$ cat config.mk
export PLATFORM = ihp-sg13g2
export DESIGN_NAME = pll_reset_sequencer_flat
export DESIGN_NICKNAME = d
export VERILOG_FILES = /design/src/rtl/pll_reset_sequencer_if.sv /design/src/rtl/pll_reset_sequencer.sv /design/src/flat_wrapper.sv
export SDC_FILE = /design/constraint.sdc
export NUM_CORES = 1
export LEC_CHECK = 0
export ABC_AREA = 1
export BUFFER_PORTS_ARGS = -buffer_cell sg13g2_buf_4
export CORE_MARGIN = 20
export CORE_UTILIZATION = 30
export DETAILED_ROUTE_END_ITERATION = 8
export SETUP_SLACK_MARGIN = 0.3
export SYNTH_ARGS = -nofsm -noshare
export SYNTH_HDL_FRONTEND = slang
export SYNTH_SLANG_ARGS = --single-unit
$ cat constraint.sdc
create_clock -name i_clk -period 2.3 [get_ports i_clk]
set_clock_uncertainty 0.1 [all_clocks]
set_input_delay 0.46 -clock i_clk [delete_from_list [all_inputs] [get_ports i_clk]]
set_output_delay 0.46 -clock i_clk [all_outputs]
set_load 0.005 [all_outputs]
$ cat src/rtl/pll_reset_sequencer_if.sv
// ============================================================================
// Module  : pll_reset_sequencer_if
// Brief   : Lock input, clear and reset/status outputs of the PLL reset
//           sequencer. The o_loss_count member exists only with LOCK_LOSS_CNT_EN.
// Revision: 1.0 - initial release
// ============================================================================
`default_nettype none

interface pll_reset_sequencer_if;
    logic       i_pll_locked;
    logic       i_clear;
    logic       o_rst;
    logic       o_ready;
    logic       o_lock_lost;
    logic [1:0] o_state;
`ifdef LOCK_LOSS_CNT_EN
    logic [7:0] o_loss_count;
`endif

    modport master (
        output i_pll_locked,
        output i_clear,
        input  o_rst,
        input  o_ready,
        input  o_lock_lost,
`ifdef LOCK_LOSS_CNT_EN
        input  o_loss_count,
`endif
        input  o_state
    );

    modport slave (
        input  i_pll_locked,
        input  i_clear,
        output o_rst,
        output o_ready,
        output o_lock_lost,
`ifdef LOCK_LOSS_CNT_EN
        output o_loss_count,
`endif
        output o_state
    );
endinterface

`default_nettype wire

$ cat src/rtl/pll_reset_sequencer.sv
// ============================================================================
// Module  : pll_reset_sequencer
// Brief   : Synchronizes PLL LOCK, holds the PLL domain in reset until lock has
//           been stable for STABLE_CYCLES, and re-asserts it for at least
//           FAULT_CYCLES on any lock loss. Optional macro LOCK_LOSS_CNT_EN adds
//           a saturating lock-loss counter (o_loss_count).
// Revision: 1.0 - initial release
// ============================================================================
`default_nettype none

module pll_reset_sequencer #(
    parameter int unsigned SYNC_STAGES   = 2,
    parameter int unsigned STABLE_CYCLES = 1024,
    parameter int unsigned FAULT_CYCLES  = 16,
    parameter int unsigned CNT_W         = 16
) (
    input  logic                  i_clk,
    input  logic                  i_reset,
    pll_reset_sequencer_if.slave  bus
);

    localparam logic [CNT_W-1:0] c_stable_last = CNT_W'(STABLE_CYCLES - 1);
    localparam logic [CNT_W-1:0] c_fault_last  = CNT_W'(FAULT_CYCLES - 1);
    localparam logic [CNT_W-1:0] c_cnt_one     = CNT_W'(1);

    typedef enum logic [1:0] {
        S_WAIT   = 2'b00,
        S_STABLE = 2'b01,
        S_FAULT  = 2'b10,
        S_RUN    = 2'b11
    } state_t;

    logic [SYNC_STAGES-1:0] r_sync;
    state_t                 r_state;
    logic [CNT_W-1:0]       r_cnt;
    logic                   r_rst;
    logic                   r_ready;
    logic                   r_lock_lost;
    logic                   w_lock_s;
    logic                   w_loss_event;

    // LOCK is asynchronous to i_clk; only the last stage is ever observed.
    always_ff @(posedge i_clk) begin
        if (i_reset) begin
            r_sync <= '0;
        end else begin
            r_sync <= {r_sync[SYNC_STAGES-2:0], bus.i_pll_locked};
        end
    end

    assign w_lock_s     = r_sync[SYNC_STAGES-1];
    assign w_loss_event = (r_state == S_RUN) && !w_lock_s;

    // o_rst/o_ready are decoded from the state being entered, so they move on
    // the same edge as r_state.
    always_ff @(posedge i_clk) begin
        if (i_reset) begin
            r_state     <= S_WAIT;
            r_cnt       <= '0;
            r_rst       <= 1'b1;
            r_ready     <= 1'b0;
            r_lock_lost <= 1'b0;
        end else begin
            r_rst   <= 1'b1;
            r_ready <= 1'b0;

            if (w_loss_event) begin
                r_lock_lost <= 1'b1;
            end else if (bus.i_clear) begin
                r_lock_lost <= 1'b0;
            end

            case (r_state)
                S_WAIT: begin
                    if (w_lock_s) begin
                        r_state <= S_STABLE;
                        r_cnt   <= '0;
                    end
                end
                S_STABLE: begin
                    if (!w_lock_s) begin
                        r_state <= S_WAIT;
                        r_cnt   <= '0;
                    end else if (r_cnt == c_stable_last) begin
                        r_state <= S_RUN;
                        r_cnt   <= '0;
                        r_rst   <= 1'b0;
                        r_ready <= 1'b1;
                    end else begin
                        r_cnt <= r_cnt + c_cnt_one;
                    end
                end
                S_RUN: begin
                    if (!w_lock_s) begin
                        r_state <= S_FAULT;
                        r_cnt   <= '0;
                    end else begin
                        r_rst   <= 1'b0;
                        r_ready <= 1'b1;
                    end
                end
                S_FAULT: begin
                    // Lock coming back early must not shorten the fault pulse.
                    if (r_cnt == c_fault_last) begin
                        r_state <= S_WAIT;
                        r_cnt   <= '0;
                    end else begin
                        r_cnt <= r_cnt + c_cnt_one;
                    end
                end
                default: begin
                    r_state <= S_WAIT;
                    r_cnt   <= '0;
                end
            endcase
        end
    end

    assign bus.o_rst       = r_rst;
    assign bus.o_ready     = r_ready;
    assign bus.o_lock_lost = r_lock_lost;
    assign bus.o_state     = r_state;

`ifdef LOCK_LOSS_CNT_EN
    logic [7:0] r_loss_count;

    // A clear coinciding with a loss leaves exactly that one loss counted.
    always_ff @(posedge i_clk) begin
        if (i_reset) begin
            r_loss_count <= 8'd0;
        end else if (bus.i_clear) begin
            r_loss_count <= w_loss_event ? 8'd1 : 8'd0;
        end else if (w_loss_event && (r_loss_count != 8'hFF)) begin
            r_loss_count <= r_loss_count + 8'd1;
        end
    end

    assign bus.o_loss_count = r_loss_count;
`endif

endmodule

`default_nettype wire
$ cat src/flat_wrapper.sv
// flat-port wrapper written by rule: the top's interface ports become plain ports
module pll_reset_sequencer_flat 
#(
    parameter int unsigned SYNC_STAGES   = 2,
    parameter int unsigned STABLE_CYCLES = 1024,
    parameter int unsigned FAULT_CYCLES  = 16,
    parameter int unsigned CNT_W         = 16
)
  (i_clk, i_reset, bus_i_pll_locked, bus_i_clear, bus_o_rst, bus_o_ready, bus_o_lock_lost, bus_o_state);
  pll_reset_sequencer_if bus_i ();
  input  logic i_clk;
  input  logic i_reset;
  input wire logic [$bits(bus_i.i_pll_locked)-1:0] bus_i_pll_locked;
  input wire logic [$bits(bus_i.i_clear)-1:0] bus_i_clear;
  output wire logic [$bits(bus_i.o_rst)-1:0] bus_o_rst;
  output wire logic [$bits(bus_i.o_ready)-1:0] bus_o_ready;
  output wire logic [$bits(bus_i.o_lock_lost)-1:0] bus_o_lock_lost;
  output wire logic [$bits(bus_i.o_state)-1:0] bus_o_state;
  assign bus_i.i_pll_locked = bus_i_pll_locked;
  assign bus_i.i_clear = bus_i_clear;
  assign bus_o_rst = bus_i.o_rst;
  assign bus_o_ready = bus_i.o_ready;
  assign bus_o_lock_lost = bus_i.o_lock_lost;
  assign bus_o_state = bus_i.o_state;
  pll_reset_sequencer #(.SYNC_STAGES(SYNC_STAGES), .STABLE_CYCLES(STABLE_CYCLES), .FAULT_CYCLES(FAULT_CYCLES), .CNT_W(CNT_W)) u_core (.i_clk(i_clk), .i_reset(i_reset), .bus(bus_i));
endmodule
# Word-level counts from Yosys, hierarchy flattened
# Index checks and enable logic that the tools add are counted.
[classes]
addsub = 1
eq_ne = 9
mux = 22
n_reduce_logical = 6
[op_table]
columns = ["op", "n"]
rows = [
  ["2-to-1 mux 16 bit", 5],
  ["case mux 16 bit (4 select lines)", 1],
  ["adder 16 x 1 -> 16 bit (second input constant)", 1],
  ["equality test 16 x 10 -> 1 bit (second input constant)", 1],
  ["equality test 16 x 4 -> 1 bit (second input constant)", 1],
  ["2-to-1 mux 2 bit", 5],
  ["2-to-1 mux 1 bit", 8],
  ["case mux 2 bit (4 select lines)", 1],
  ["equality test 2 bit (second input constant)", 2],
  ["!= test 2 x 1 -> 1 bit (second input constant)", 2],
  ["case mux 1 bit (2 select lines)", 2],
  ["AND reduction 4 bit", 1],
  ["!= test 3 bit (second input constant)", 1],
  ["equality test 2 x 1 -> 1 bit (second input constant)", 1],
  ["logical NOT 2 bit", 1],
  ["!= test 2 bit (second input constant)", 1],
  ["AND reduction 2 bit", 1],
  ["nonzero test 2 bit", 1],
  ["logical AND 1 bit", 1],
  ["logical NOT 1 bit", 1],
]
[totals]
register_bits = 23
inputBits = 4
output_inout_bits = 5
elab_cells = 44

# Longest topological paths before layout
# Gate-level depths: netlist (run 1).
[depth]
depth_word = 4
ltp_mapped = 10
mapped_depth_nobuf = 10

# Worst setup path after synthesis (run 1)
# No wires, ideal clock.
[synth_path]
kind = "flip-flop to flip-flop"
start = "reg u_core.r_cnt[0]"
end = "reg u_core.r_cnt[13]"
setup_time_ps = 126
arrival_time_ps = 1084
required_ps = 2074
path_slack_ps = 990
stages_incl_launch_ff = 9
n_path_buf = 0
synth_period_minus_slack_ps = 1310
path_cell_list = "dfrbpq_1 -> nand3_1 -> nor3_2 -> nand4_1 -> nor3_2 -> nand3_1 -> nand2b_2 -> nand3_1 -> a21oi_1"
[synth_via]
elab_chain_cells = 4
elab_cells_between_ends = 7
cone_classes = "add/sub: 1; eq/ne: 2; mux: 4"
[synth_rtl]
columns = ["element", "line", "source"]
rows = [
  ["from (decl)", "pll_reset_sequencer.sv:35", "logic [CNT_W-1:0] r_cnt;"],
  ["from (signal assigned)", "pll_reset_sequencer.sv:90", "r_cnt <= r_cnt + c_cnt_one;"],
  ["from (signal assigned)", "pll_reset_sequencer.sv:108", "r_cnt <= r_cnt + c_cnt_one;"],
  ["adder 16 x 1 -> 16 bit or equality test 16 x 10 -> 1 bit (tied branches)", "pll_reset_sequencer.sv:90, pll_reset_sequencer.sv:108, pll_reset_sequencer.sv:84", ""],
  ["2-to-1 mux 16 bit", "pll_reset_sequencer.sv:84", "end else if (r_cnt == c_stable_last) begin"],
  ["2-to-1 mux 16 bit", "pll_reset_sequencer.sv:81", "if (!w_lock_s) begin"],
  ["case mux 16 bit (4 select lines) *", "pll_reset_sequencer.sv:73", "case (r_state)"],
]
# Mark *: on every way between the ends. The rest lies on a longest branch, timed or not.
# A chain may end at the register's enable or synchronous reset.

# Worst setup path after layout (run 1)
# Same ends and word-level chain as after synthesis.

==> results of run 1 <==
[per-layer routing]
layer | track usage [%] | share of wire (%) | vias up
Metal2 | 7.57 | 53 | 455
Metal4 | 0 | 2.4 | 0
Metal5 | 0 | 0 | -
Metal3 | 5.34 | 45 | 18
Metal1 | - | - | 585
[cells in the final DEF (no fill, tap or decap)]
master    synthesis  final
a21o_1            1      1
a21oi_1          13     13
a221oi_1          5      5
a22oi_1           5      5
buf_1             3      5
buf_4             1     13
dfrbpq_1         23     23
inv_1            22     23
nand2_1          25     25
nand2b_1          1      1
nand2b_2          1      1
nand3_1          11     11
nand4_1           3      3
nor2_1           15     15
nor2b_1           3      3
nor2b_2           1      1
nor3_1            5      5
nor3_2            3      3
nor4_1            3      3
o21ai_1           7      7
tiehi             1     23
xnor2_1           1      1
[cells in the mapped netlist, drive strengths merged]
cell type / count / share of area (%)
nor2: 15 / 4.9
dfrbpq: 23 / 50
a21o: 1 / 0.57
a221oi: 5 / 3.2
nand3: 11 / 4.5
nand4: 3 / 1.5
nand2b: 2 / 1.1
tiehi: 1 / 0.32
xnor2: 1 / 0.65
nor3: 8 / 4.2
a21oi: 13 / 5.3
nor2b: 4 / 1.8
nor4: 3 / 1.5
o21ai: 7 / 2.8
inv: 22 / 5.3
nand2: 25 / 8.1
a22oi: 5 / 2.4
buf: 4 / 1.6
[logic make-up (layout without fill, tap and decap cells)]
logic type	Yosys count	after routing	synth area share, %
compound gates	31	31	14.3
xor+xnor	1	1	0.648
buf+inv	26	41	6.97
flops	23	23	50.3
other cells	1	23	0.324
simple gates	71	71	27.4
[state kept, by name, indices dropped and copies added (netlist names)]
register and cells:
u_core.r_cnt 16, u_core.bus.o_state 2, u_core.bus.o_ready 1, u_core.bus.o_lock_lost 1, u_core.bus.o_rst 1, u_core.r_sync 2
[final cells by class]
class                      instances  area [um2]  area share [%]
sequential                        23        1130            43.5
inverter                          22         120            4.62
timing repair buffer              13         152            5.88
clock inverter                     1        5.44           0.210
tie                               23         167            6.44
multi-input combinational        103         949            36.6
clock buffer                       5        72.6            2.80
[power by group through the flow]
stage / logic [mW] / clock network [mW] / registers, mW
floorplan: 0.130 / 0 / 0.592
global placement: 0.189 / 0 / 0.595
detailed placement: 0.189 / 0 / 0.596
CTS: 0.189 / 0.174 / 0.590
global route: 0.210 / 0.188 / 0.591
finish: 0.188 / 0.167 / 0.589
[through the flow]
step	setup slack [ns]	total power, mW	instance area [um2]
global route	0.601	0.989	2590
detailed placement	0.769	0.785	2510
CTS	0.747	0.953	2590
finish	0.757	0.945	2590
floorplan	0.990	0.722	2400
global placement	0.778	0.784	2510
[final timing paths]
| kind | start | to | slack [ns] | cells after the start |
|---|---|---|---|---|
| max | u_core.r_cnt[0]$_SDFFE_PP0P_ | u_core.r_cnt[13]$_SDFFE_PP0P_ | 0.76 | 8 |
| max reg2reg | u_core.r_cnt[0]$_SDFFE_PP0P_ | u_core.r_cnt[13]$_SDFFE_PP0P_ | 0.76 | 8 |
| min | u_core.r_sync[0]$_SDFF_PP0_ | u_core.r_sync[1]$_SDFF_PP0_ | 0.16 | 1 |
| min reg2reg | u_core.r_sync[0]$_SDFF_PP0_ | u_core.r_sync[1]$_SDFF_PP0_ | 0.16 | 1 |
==> metrics.txt, run 1 <==
Peak supply drop=between 2000 and 3000 uV; Metal4 routed WL=between 80 and 90 um; gr usage total=under 10%; Die Y=126 um; WS Path Type=reg2reg; combinational share of power=about 20%; Final Util=36.3%; critical path startpoint category=flip-flop; worst-margin pin slew=~0.21 ns; Post-Syn Instances=between 150 and 200; synth unique cells=22; # placed instances=184; Metal3 WL post-DR=1550 um; core area=approximately 7100 um2; setup TNS=0 ns; First-pass DRT Iterations=4; CP arrival=1.51 ns; routed wire length=between 3000 and 4000 um; ratio of cells with drive above 1 in the final layout=a little under a tenth; CTS tree=built; # port buffers=8; Hold WS=around 0.16 ns; routed len/inst=~18 um; Post-CTS Setup Repair Bufs=0; root buffer cell=buf_4; Seq/Total Area, Yosys=50.3%; crit path max fanout=6; first-pass GRT wire length=between 5000 and 6000 um; crit-path max cell delay=about 0.24 ns; row count=22; clock power share=between 10% and 20%; Fin. Hold Viols=0; Rel. slew slack=91.8%; crit-path cells=nand3_1, nor3_2, nand4_1, nor3_2, nand3_1, nand2b_2, nand3_1, a21oi_1; DRT iter0 DRCs=24; Routed Antenna Nets=0; final-report setup violation count=0; CP top delay family=simple AND/OR/NAND/NOR gates; Hold-fix buffers, CTS=0; P_int=slightly above 0.7 mW; Layout fillers=about 480; Num CTS Buffers=5; DRC=0; Die Width=roughly 130 um; total congestion overflow=0; IO Pins=9; Worst-Skew Late Latency=0.19 ns; synthesized cell area=approximately 2200 um2; Die Area=between 15000 and 20000 um2; min-delay worst type=reg2reg; Layout Area Growth over Synthesis=15.8%; Tap Cells=0; vias in the first global route=about 1.0k; CP max stage cell=dfrbpq_1; RSZ-0062 raised after global routing=false; Worst EP required=~2.3 ns; final worst-path cycle share=between 60 and 70%; outcome=finished, final reports clean; fmax=about 650 MHz; P_sw=0.223 mW; cell mode on critical path=nand3_1; Final nets=just under 200; switching share of total power=23.6%; leakage power=289 nW; post-layout minimum cycle time=1.54 ns; dpl hpwl=2640 um; largest net degree at the start of global routing=9; Sink Count=23; Gates resized, CTS repair=0; max-fanout violation count=0; Max Transition Viols Final=0; CP endpoint kind=flip-flop; antenna violations before repair=0; post-route insts no fill=190; Avg Cell Area, Syn=around 15 um2; number of synthesized register bits=23; Seq pwr share=just over 60%; Starting Density=31.3%; H-tree levels=2; number of max-cap violations=0; GP Congestion=0.469; WL Metal2=~1800 um; yosys warns=1; via count=~1.1k; WP buf/inv=0; pwr dens=between 300 and 400 nW/um2; Longest Clk Path Bufs=2; Reg clk slew, reported paths=0.04 ns; diodes inserted=0; via/cell ratio=about 5.6
No activity file was read; power rests on OpenSTA's default activity.
==> inputs of run 2 (changes only) <==
- clock period: 2.3 -> 1.6 ns (I/O delays scaled with it)
==> run 2 against run 1 <==
Against the previous run: first-iteration DRC count grew 54%; flip-flop and latch count unchanged; wire length is 25% higher; setup slack lost 0.59 ns.
==> metrics.txt, run 2 (synthesis gave the netlist of run 1 again) <==
vias in the first global route=~1.2k; ratio of cells with drive above 1 in the final layout=approximately a fifth; CTS tree=built; Reg clk slew, reported paths=~0.04 ns; routed wire length=4340 um; Peak supply drop=between 3000 and 4000 uV; Rel. slew slack=93.4%; pwr dens=486 nW/um2; row count=22; WS Path Type=reg2reg; Worst-Skew Late Latency=approximately 0.19 ns; Max Transition Viols Final=0; most frequent cells in the layout=buf_1, tiehi, inv_1; IO Pins=9; cell mode on critical path=buf_1; critical path startpoint category=flip-flop; Sink Count=23; Routed Antenna Nets=0; CP max stage cell=dfrbpq_2; CP top delay family=buffers and inverters; Final Util=between 40% and 50%; Final nets=230; first-pass GRT wire length=roughly 6700 um; dpl hpwl=about 2900 um; Layout Area Growth over Synthesis=31.4%; Die Area=16000 um2; routed len/inst=19.3 um; leading cell type in the layout, fill and taps excluded=buf_1; Longest Clk Path Bufs=2; Tap Cells=0; Num CTS Buffers=5; crit-path cells=nand3_1, buf_1, buf_1, buf_1, buf_1, buf_1, buf_1, buf_1, buf_1, buf_2, nor2_2, nor2_1, nor4_1; H-tree levels=2; # port buffers=8; root buffer cell=buf_4; core area=just over 7000 um2; crit-path max cell delay=~0.21 ns; min-delay worst type=reg2reg; worst-margin pin slew=roughly 0.16 ns; via count=roughly 1.3k; outcome=finished, final reports clean; gr usage total=3.78%; largest net degree at the start of global routing=9; fmax=between 600 and 700 MHz; CP arrival=around 1.4 ns; GP Congestion=between 0.4 and 0.5; leakage power=approximately 270 nW; Fin. Hold Viols=0; total power=~1.4 mW; total congestion overflow=0; post-layout minimum cycle time=~1.4 ns; First-pass DRT Iterations=4; Die Y=around 130 um; DRT iter0 DRCs=37; crit path max fanout=4; register with the most flip-flops=u_core.r_cnt; max reg flops=16; final-report setup violation count=0; Die Width=between 100 and 150 um; setup TNS=0 ns; diodes inserted=0; Starting Density=between 30% and 40%; Worst EP required=roughly 1.6 ns; final worst-path cycle share=89.8%; RSZ-0062 raised after global routing=true; max-fanout violation count=0; CP endpoint kind=flip-flop; antenna violations before repair=0; DRC=0; WP buf/inv=9; via/cell ratio=5.57; number of max-cap violations=0
[run 2: changes by cell type in the layout (fill, tap and decap cells not counted), moves of 6 or more]
cell | before | now
dfrbpq_2 | 0 | 6
nand2_1 | 25 | 19
nand2_2 | 0 | 6
buf_1 | 5 | 35
dfrbpq_1 | 23 | 17
[run 2: worst paths after layout]
| kind | start | depth (start not counted) | slack, ns | end |
|---|---|---|---|---|
| max | u_core.r_cnt[0]$_SDFFE_PP0P_ | 13 | 0.16 | u_core.r_cnt[3]$_SDFFE_PP0P_ |
| min | u_core.r_sync[0]$_SDFF_PP0_ | 1 | 0.16 | u_core.r_sync[1]$_SDFF_PP0_ |
| max reg2reg | u_core.r_cnt[0]$_SDFFE_PP0P_ | 13 | 0.16 | u_core.r_cnt[3]$_SDFFE_PP0P_ |
| min reg2reg | u_core.r_sync[0]$_SDFF_PP0_ | 1 | 0.16 | u_core.r_sync[1]$_SDFF_PP0_ |
[run 2: timing repair]
| action | CTS | global route |
|---|---|---|
| endpoints found under the setup margin | 15 | 16 |
| hold buffers | 0 | 0 |
| setup buffers | 27 | 5 |
| resized for setup | 14 | 13 |
| pin swaps | 10 | 17 |
[run 2: worst reg2reg max path: stages, from the launching register on]
cell and delay, ns:
dfrbpq_2 0.21, nand3_1 0.11, buf_1 0.09, buf_1 0.07, buf_1 0.07, buf_1 0.06, buf_1 0.06, buf_1 0.06
buf_1 0.07, buf_1 0.07, buf_2 0.08, nor2_2 0.06, nor2_1 0.05, nor4_1 0.13
[run 2: per-stage QoR]
stage / setup slack [ns] / hold WS, ns / area, um2 / cells
floorplan: 0.290 / 0.146 / 2400 / 175
global placement: 0.0938 / 0.150 / 2540 / 187
detailed placement: 0.0707 / 0.152 / 2540 / 187
CTS: 0.203 / 0.164 / 2860 / 220
global route: 0.0809 / 0.158 / 2940 / 225
finish: 0.164 / 0.162 / 2940 / 225
[run 2: area by class of cell]
cell class,count,area [um2]
Sequential cell,23,1140
Clock buffer,5,72.6
Inverter,22,125
Fill cell,459,4200
Tie cell,23,167
Clock inverter,1,5.44
Timing Repair Buffer,48,426
Multi-Input combinational cell,103,1010
[run 2: per-layer routing]
layer,GRT usage (%),wire length [um]
Metal5,0,0
Metal4,0.0897,186
Metal3,5.66,1800
Metal2,9.93,2350
[run 2: power by group]
part / internal (mW) / switching (mW)
combinational: 0.134 / 0.206
sequential: 0.826 / 0.0266
clock: 0.117 / 0.121
==> inputs of run 3 (changes only) <==
- BUFFER_PORTS_ARGS: -buffer_cell sg13g2_buf_4 -> unset
- DONT_BUFFER_PORTS: unset -> 1
- MAX_ROUTING_LAYER: unset -> Metal4
==> run 3 against run 2 <==
Against the previous run: sequential power up 0.5%; register-to-register slack worse by 0.07 ns; critical path depth up 3; wire length up 13%; combinational power up 6%; die area unchanged; setup slack worse by 0.074 ns; first-iteration DRC count rose to 2.5 times the previous value; cell area up 3.9%; via count up 9.5%; clock power about the same; non-clock buffer count up 17; critical endpoint is now u_core.r_cnt[1]$_SDFFE_PP0P_.
==> metrics.txt, run 3 (synthesis gave the netlist of run 1 again) <==
critical path startpoint category=flip-flop; DRC=0; pwr dens=approximately 480 nW/um2; # port buffers=0; Layout Area Growth over Synthesis=36.6%; largest net degree at the start of global routing=18; via count=1373; crit-path max cell delay=around 0.20 ns; Fin. Hold Viols=0; total power=around 1.5 mW; cell mode on critical path=buf_1; Routed Antenna Nets=0; leakage power=between 200 and 300 nW; crit path max fanout=3; Hold WS=~0.076 ns; clock power share=16.5%; CTS tree=built; most frequent cells in the layout=buf_1, tiehi, inv_1; row count=22; Worst EP required=about 1.6 ns; Die Area=approximately 16000 um2; Num CTS Buffers=5; routed len/inst=slightly above 20 um; Starting Density=31.3%; smallest setup slack after layout=~0.09 ns; routing usage on Metal4=0%; GR peak layer=Metal2; CP max stage cell=dfrbpq_2; Longest Clk Path Bufs=2; CP arrival=1.49 ns; Sink Count=23; First-pass DRT Iterations=4; max-fanout violation count=0; P_int=~1.1 mW; root buffer cell=buf_4; post-layout minimum cycle time=1.51 ns; RSZ-0062 raised after global routing=true; leading cell type in the layout, fill and taps excluded=buf_1; routed wire length=~4900 um; Final nets=around 250; Rel. slew slack=a little over nine tenths; Final Util=between 40% and 50%; Seq pwr share=approximately three fifths; outcome=finished, final reports clean; switching share of total power=25.4%; IO Pins=9; CP endpoint kind=flip-flop; WS Path Type=reg2reg; DRT iter0 DRCs=94; GP Congestion=roughly 0.57; worst-margin pin slew=0.158 ns; max reg flops=16; H-tree levels=2; Worst-Skew Late Latency=roughly 0.19 ns; Layout fillers=450; Place WS=0.0896 ns; ratio of cells with drive above 1 in the final layout=between 10% and 20%; Metal2 Resource Use GR=a little under an eighth; Peak supply drop=about 4200 uV; number of max-cap violations=0; min-delay worst type=in2reg; via/cell ratio=around 5.7; Max Transition Viols Final=0; gr usage total=under 10%; dpl hpwl=approximately 2900 um; register with the most flip-flops=u_core.r_cnt; diodes inserted=0; combinational share of power=between 20% and 30%; final worst-path cycle share=between 90 and 100%; Die Y=between 100 and 150 um; GR Layer Usage Metal3=under 10%; final instance area=3060 um2; total congestion overflow=0; Tap Cells=0; Reg clk slew, reported paths=~0.05 ns; P_sw=about 0.37 mW; core area=between 7000 and 8000 um2; Die Width=between 100 and 150 um; antenna violations before repair=0; Hold-fix buffers, CTS=0; final-report setup violation count=0; first-pass GRT wire length=just over 7000 um; fmax=~660 MHz; crit-path cells=nand2_2, buf_1, buf_1, buf_1, buf_1, buf_1, buf_1, buf_1, buf_1, buf_1, buf_1, buf_1, buf_1, buf_1, a22oi_1, nor2_2; vias in the first global route=1241; placed cell area=2420 um2
run 3: cell types whose count changed in the layout (fill, tap and decap cells not counted), sizes merged:
cell,delta
buf,+17
run 3: power by group through the flow:
| stage | logic, mW | clock network (mW) | registers (mW) |
|---|---|---|---|
| after global placement | 0.245 | 0 | 0.861 |
| after detailed placement | 0.242 | 0 | 0.862 |
| after global routing | 0.392 | 0.270 | 0.860 |
| after CTS | 0.299 | 0.249 | 0.852 |
| final | 0.360 | 0.241 | 0.857 |
| after floorplan | 0.187 | 0 | 0.851 |
run 3: final timing paths:
| kind | end | start | slack, ns | cells after the start |
|---|---|---|---|---|
| worst min-delay path | u_core.r_sync[0]$_SDFF_PP0_ | i_reset | 0.08 | 1 |
| worst min register to register | u_core.r_sync[1]$_SDFF_PP0_ | u_core.r_sync[0]$_SDFF_PP0_ | 0.16 | 1 |
| worst max-delay path | u_core.r_cnt[1]$_SDFFE_PP0P_ | u_core.r_cnt[0]$_SDFFE_PP0P_ | 0.09 | 16 |
| worst max register to register | u_core.r_cnt[1]$_SDFFE_PP0P_ | u_core.r_cnt[0]$_SDFFE_PP0P_ | 0.09 | 16 |
run 3: per-layer routing:
layer	share of wire [%]	wire length, um
Metal3	38	1870
Metal5	0	0
Metal4	8.0	393
Metal2	54	2630
run 3: through the flow:
stage	cells	TNS [ns]
final	242	0
after global routing	242	-0.00864
after CTS	228	0
after detailed placement	179	0
after global placement	179	0
after floorplan	175	0
run 3: worst max-delay path: cells and delay by family, from the launching register on:
kind	cells	cell delay, ns
simple gates	2	0.12
flops	1	0.20
buf+inv	13	0.82
compound gates	1	0.13
run 3: what timing repair did:
item / 4_1_cts / 5_1_grt
gates resized for setup: 19 / 19
pin swaps: 12 / 17
endpoints found under the setup margin: 17 / 17
setup buffers: 43 / 14
run 3: cell type report:
class	count	area (um2)	share of cell area [%]
multi-input combinational	103	1040	33.9
sequential	23	1140	37.2
timing repair buffer	65	512	16.7
inverter	22	127	4.15
tie	23	167	5.46
clock inverter	1	5.44	0.178
clock buffer	5	72.6	2.37
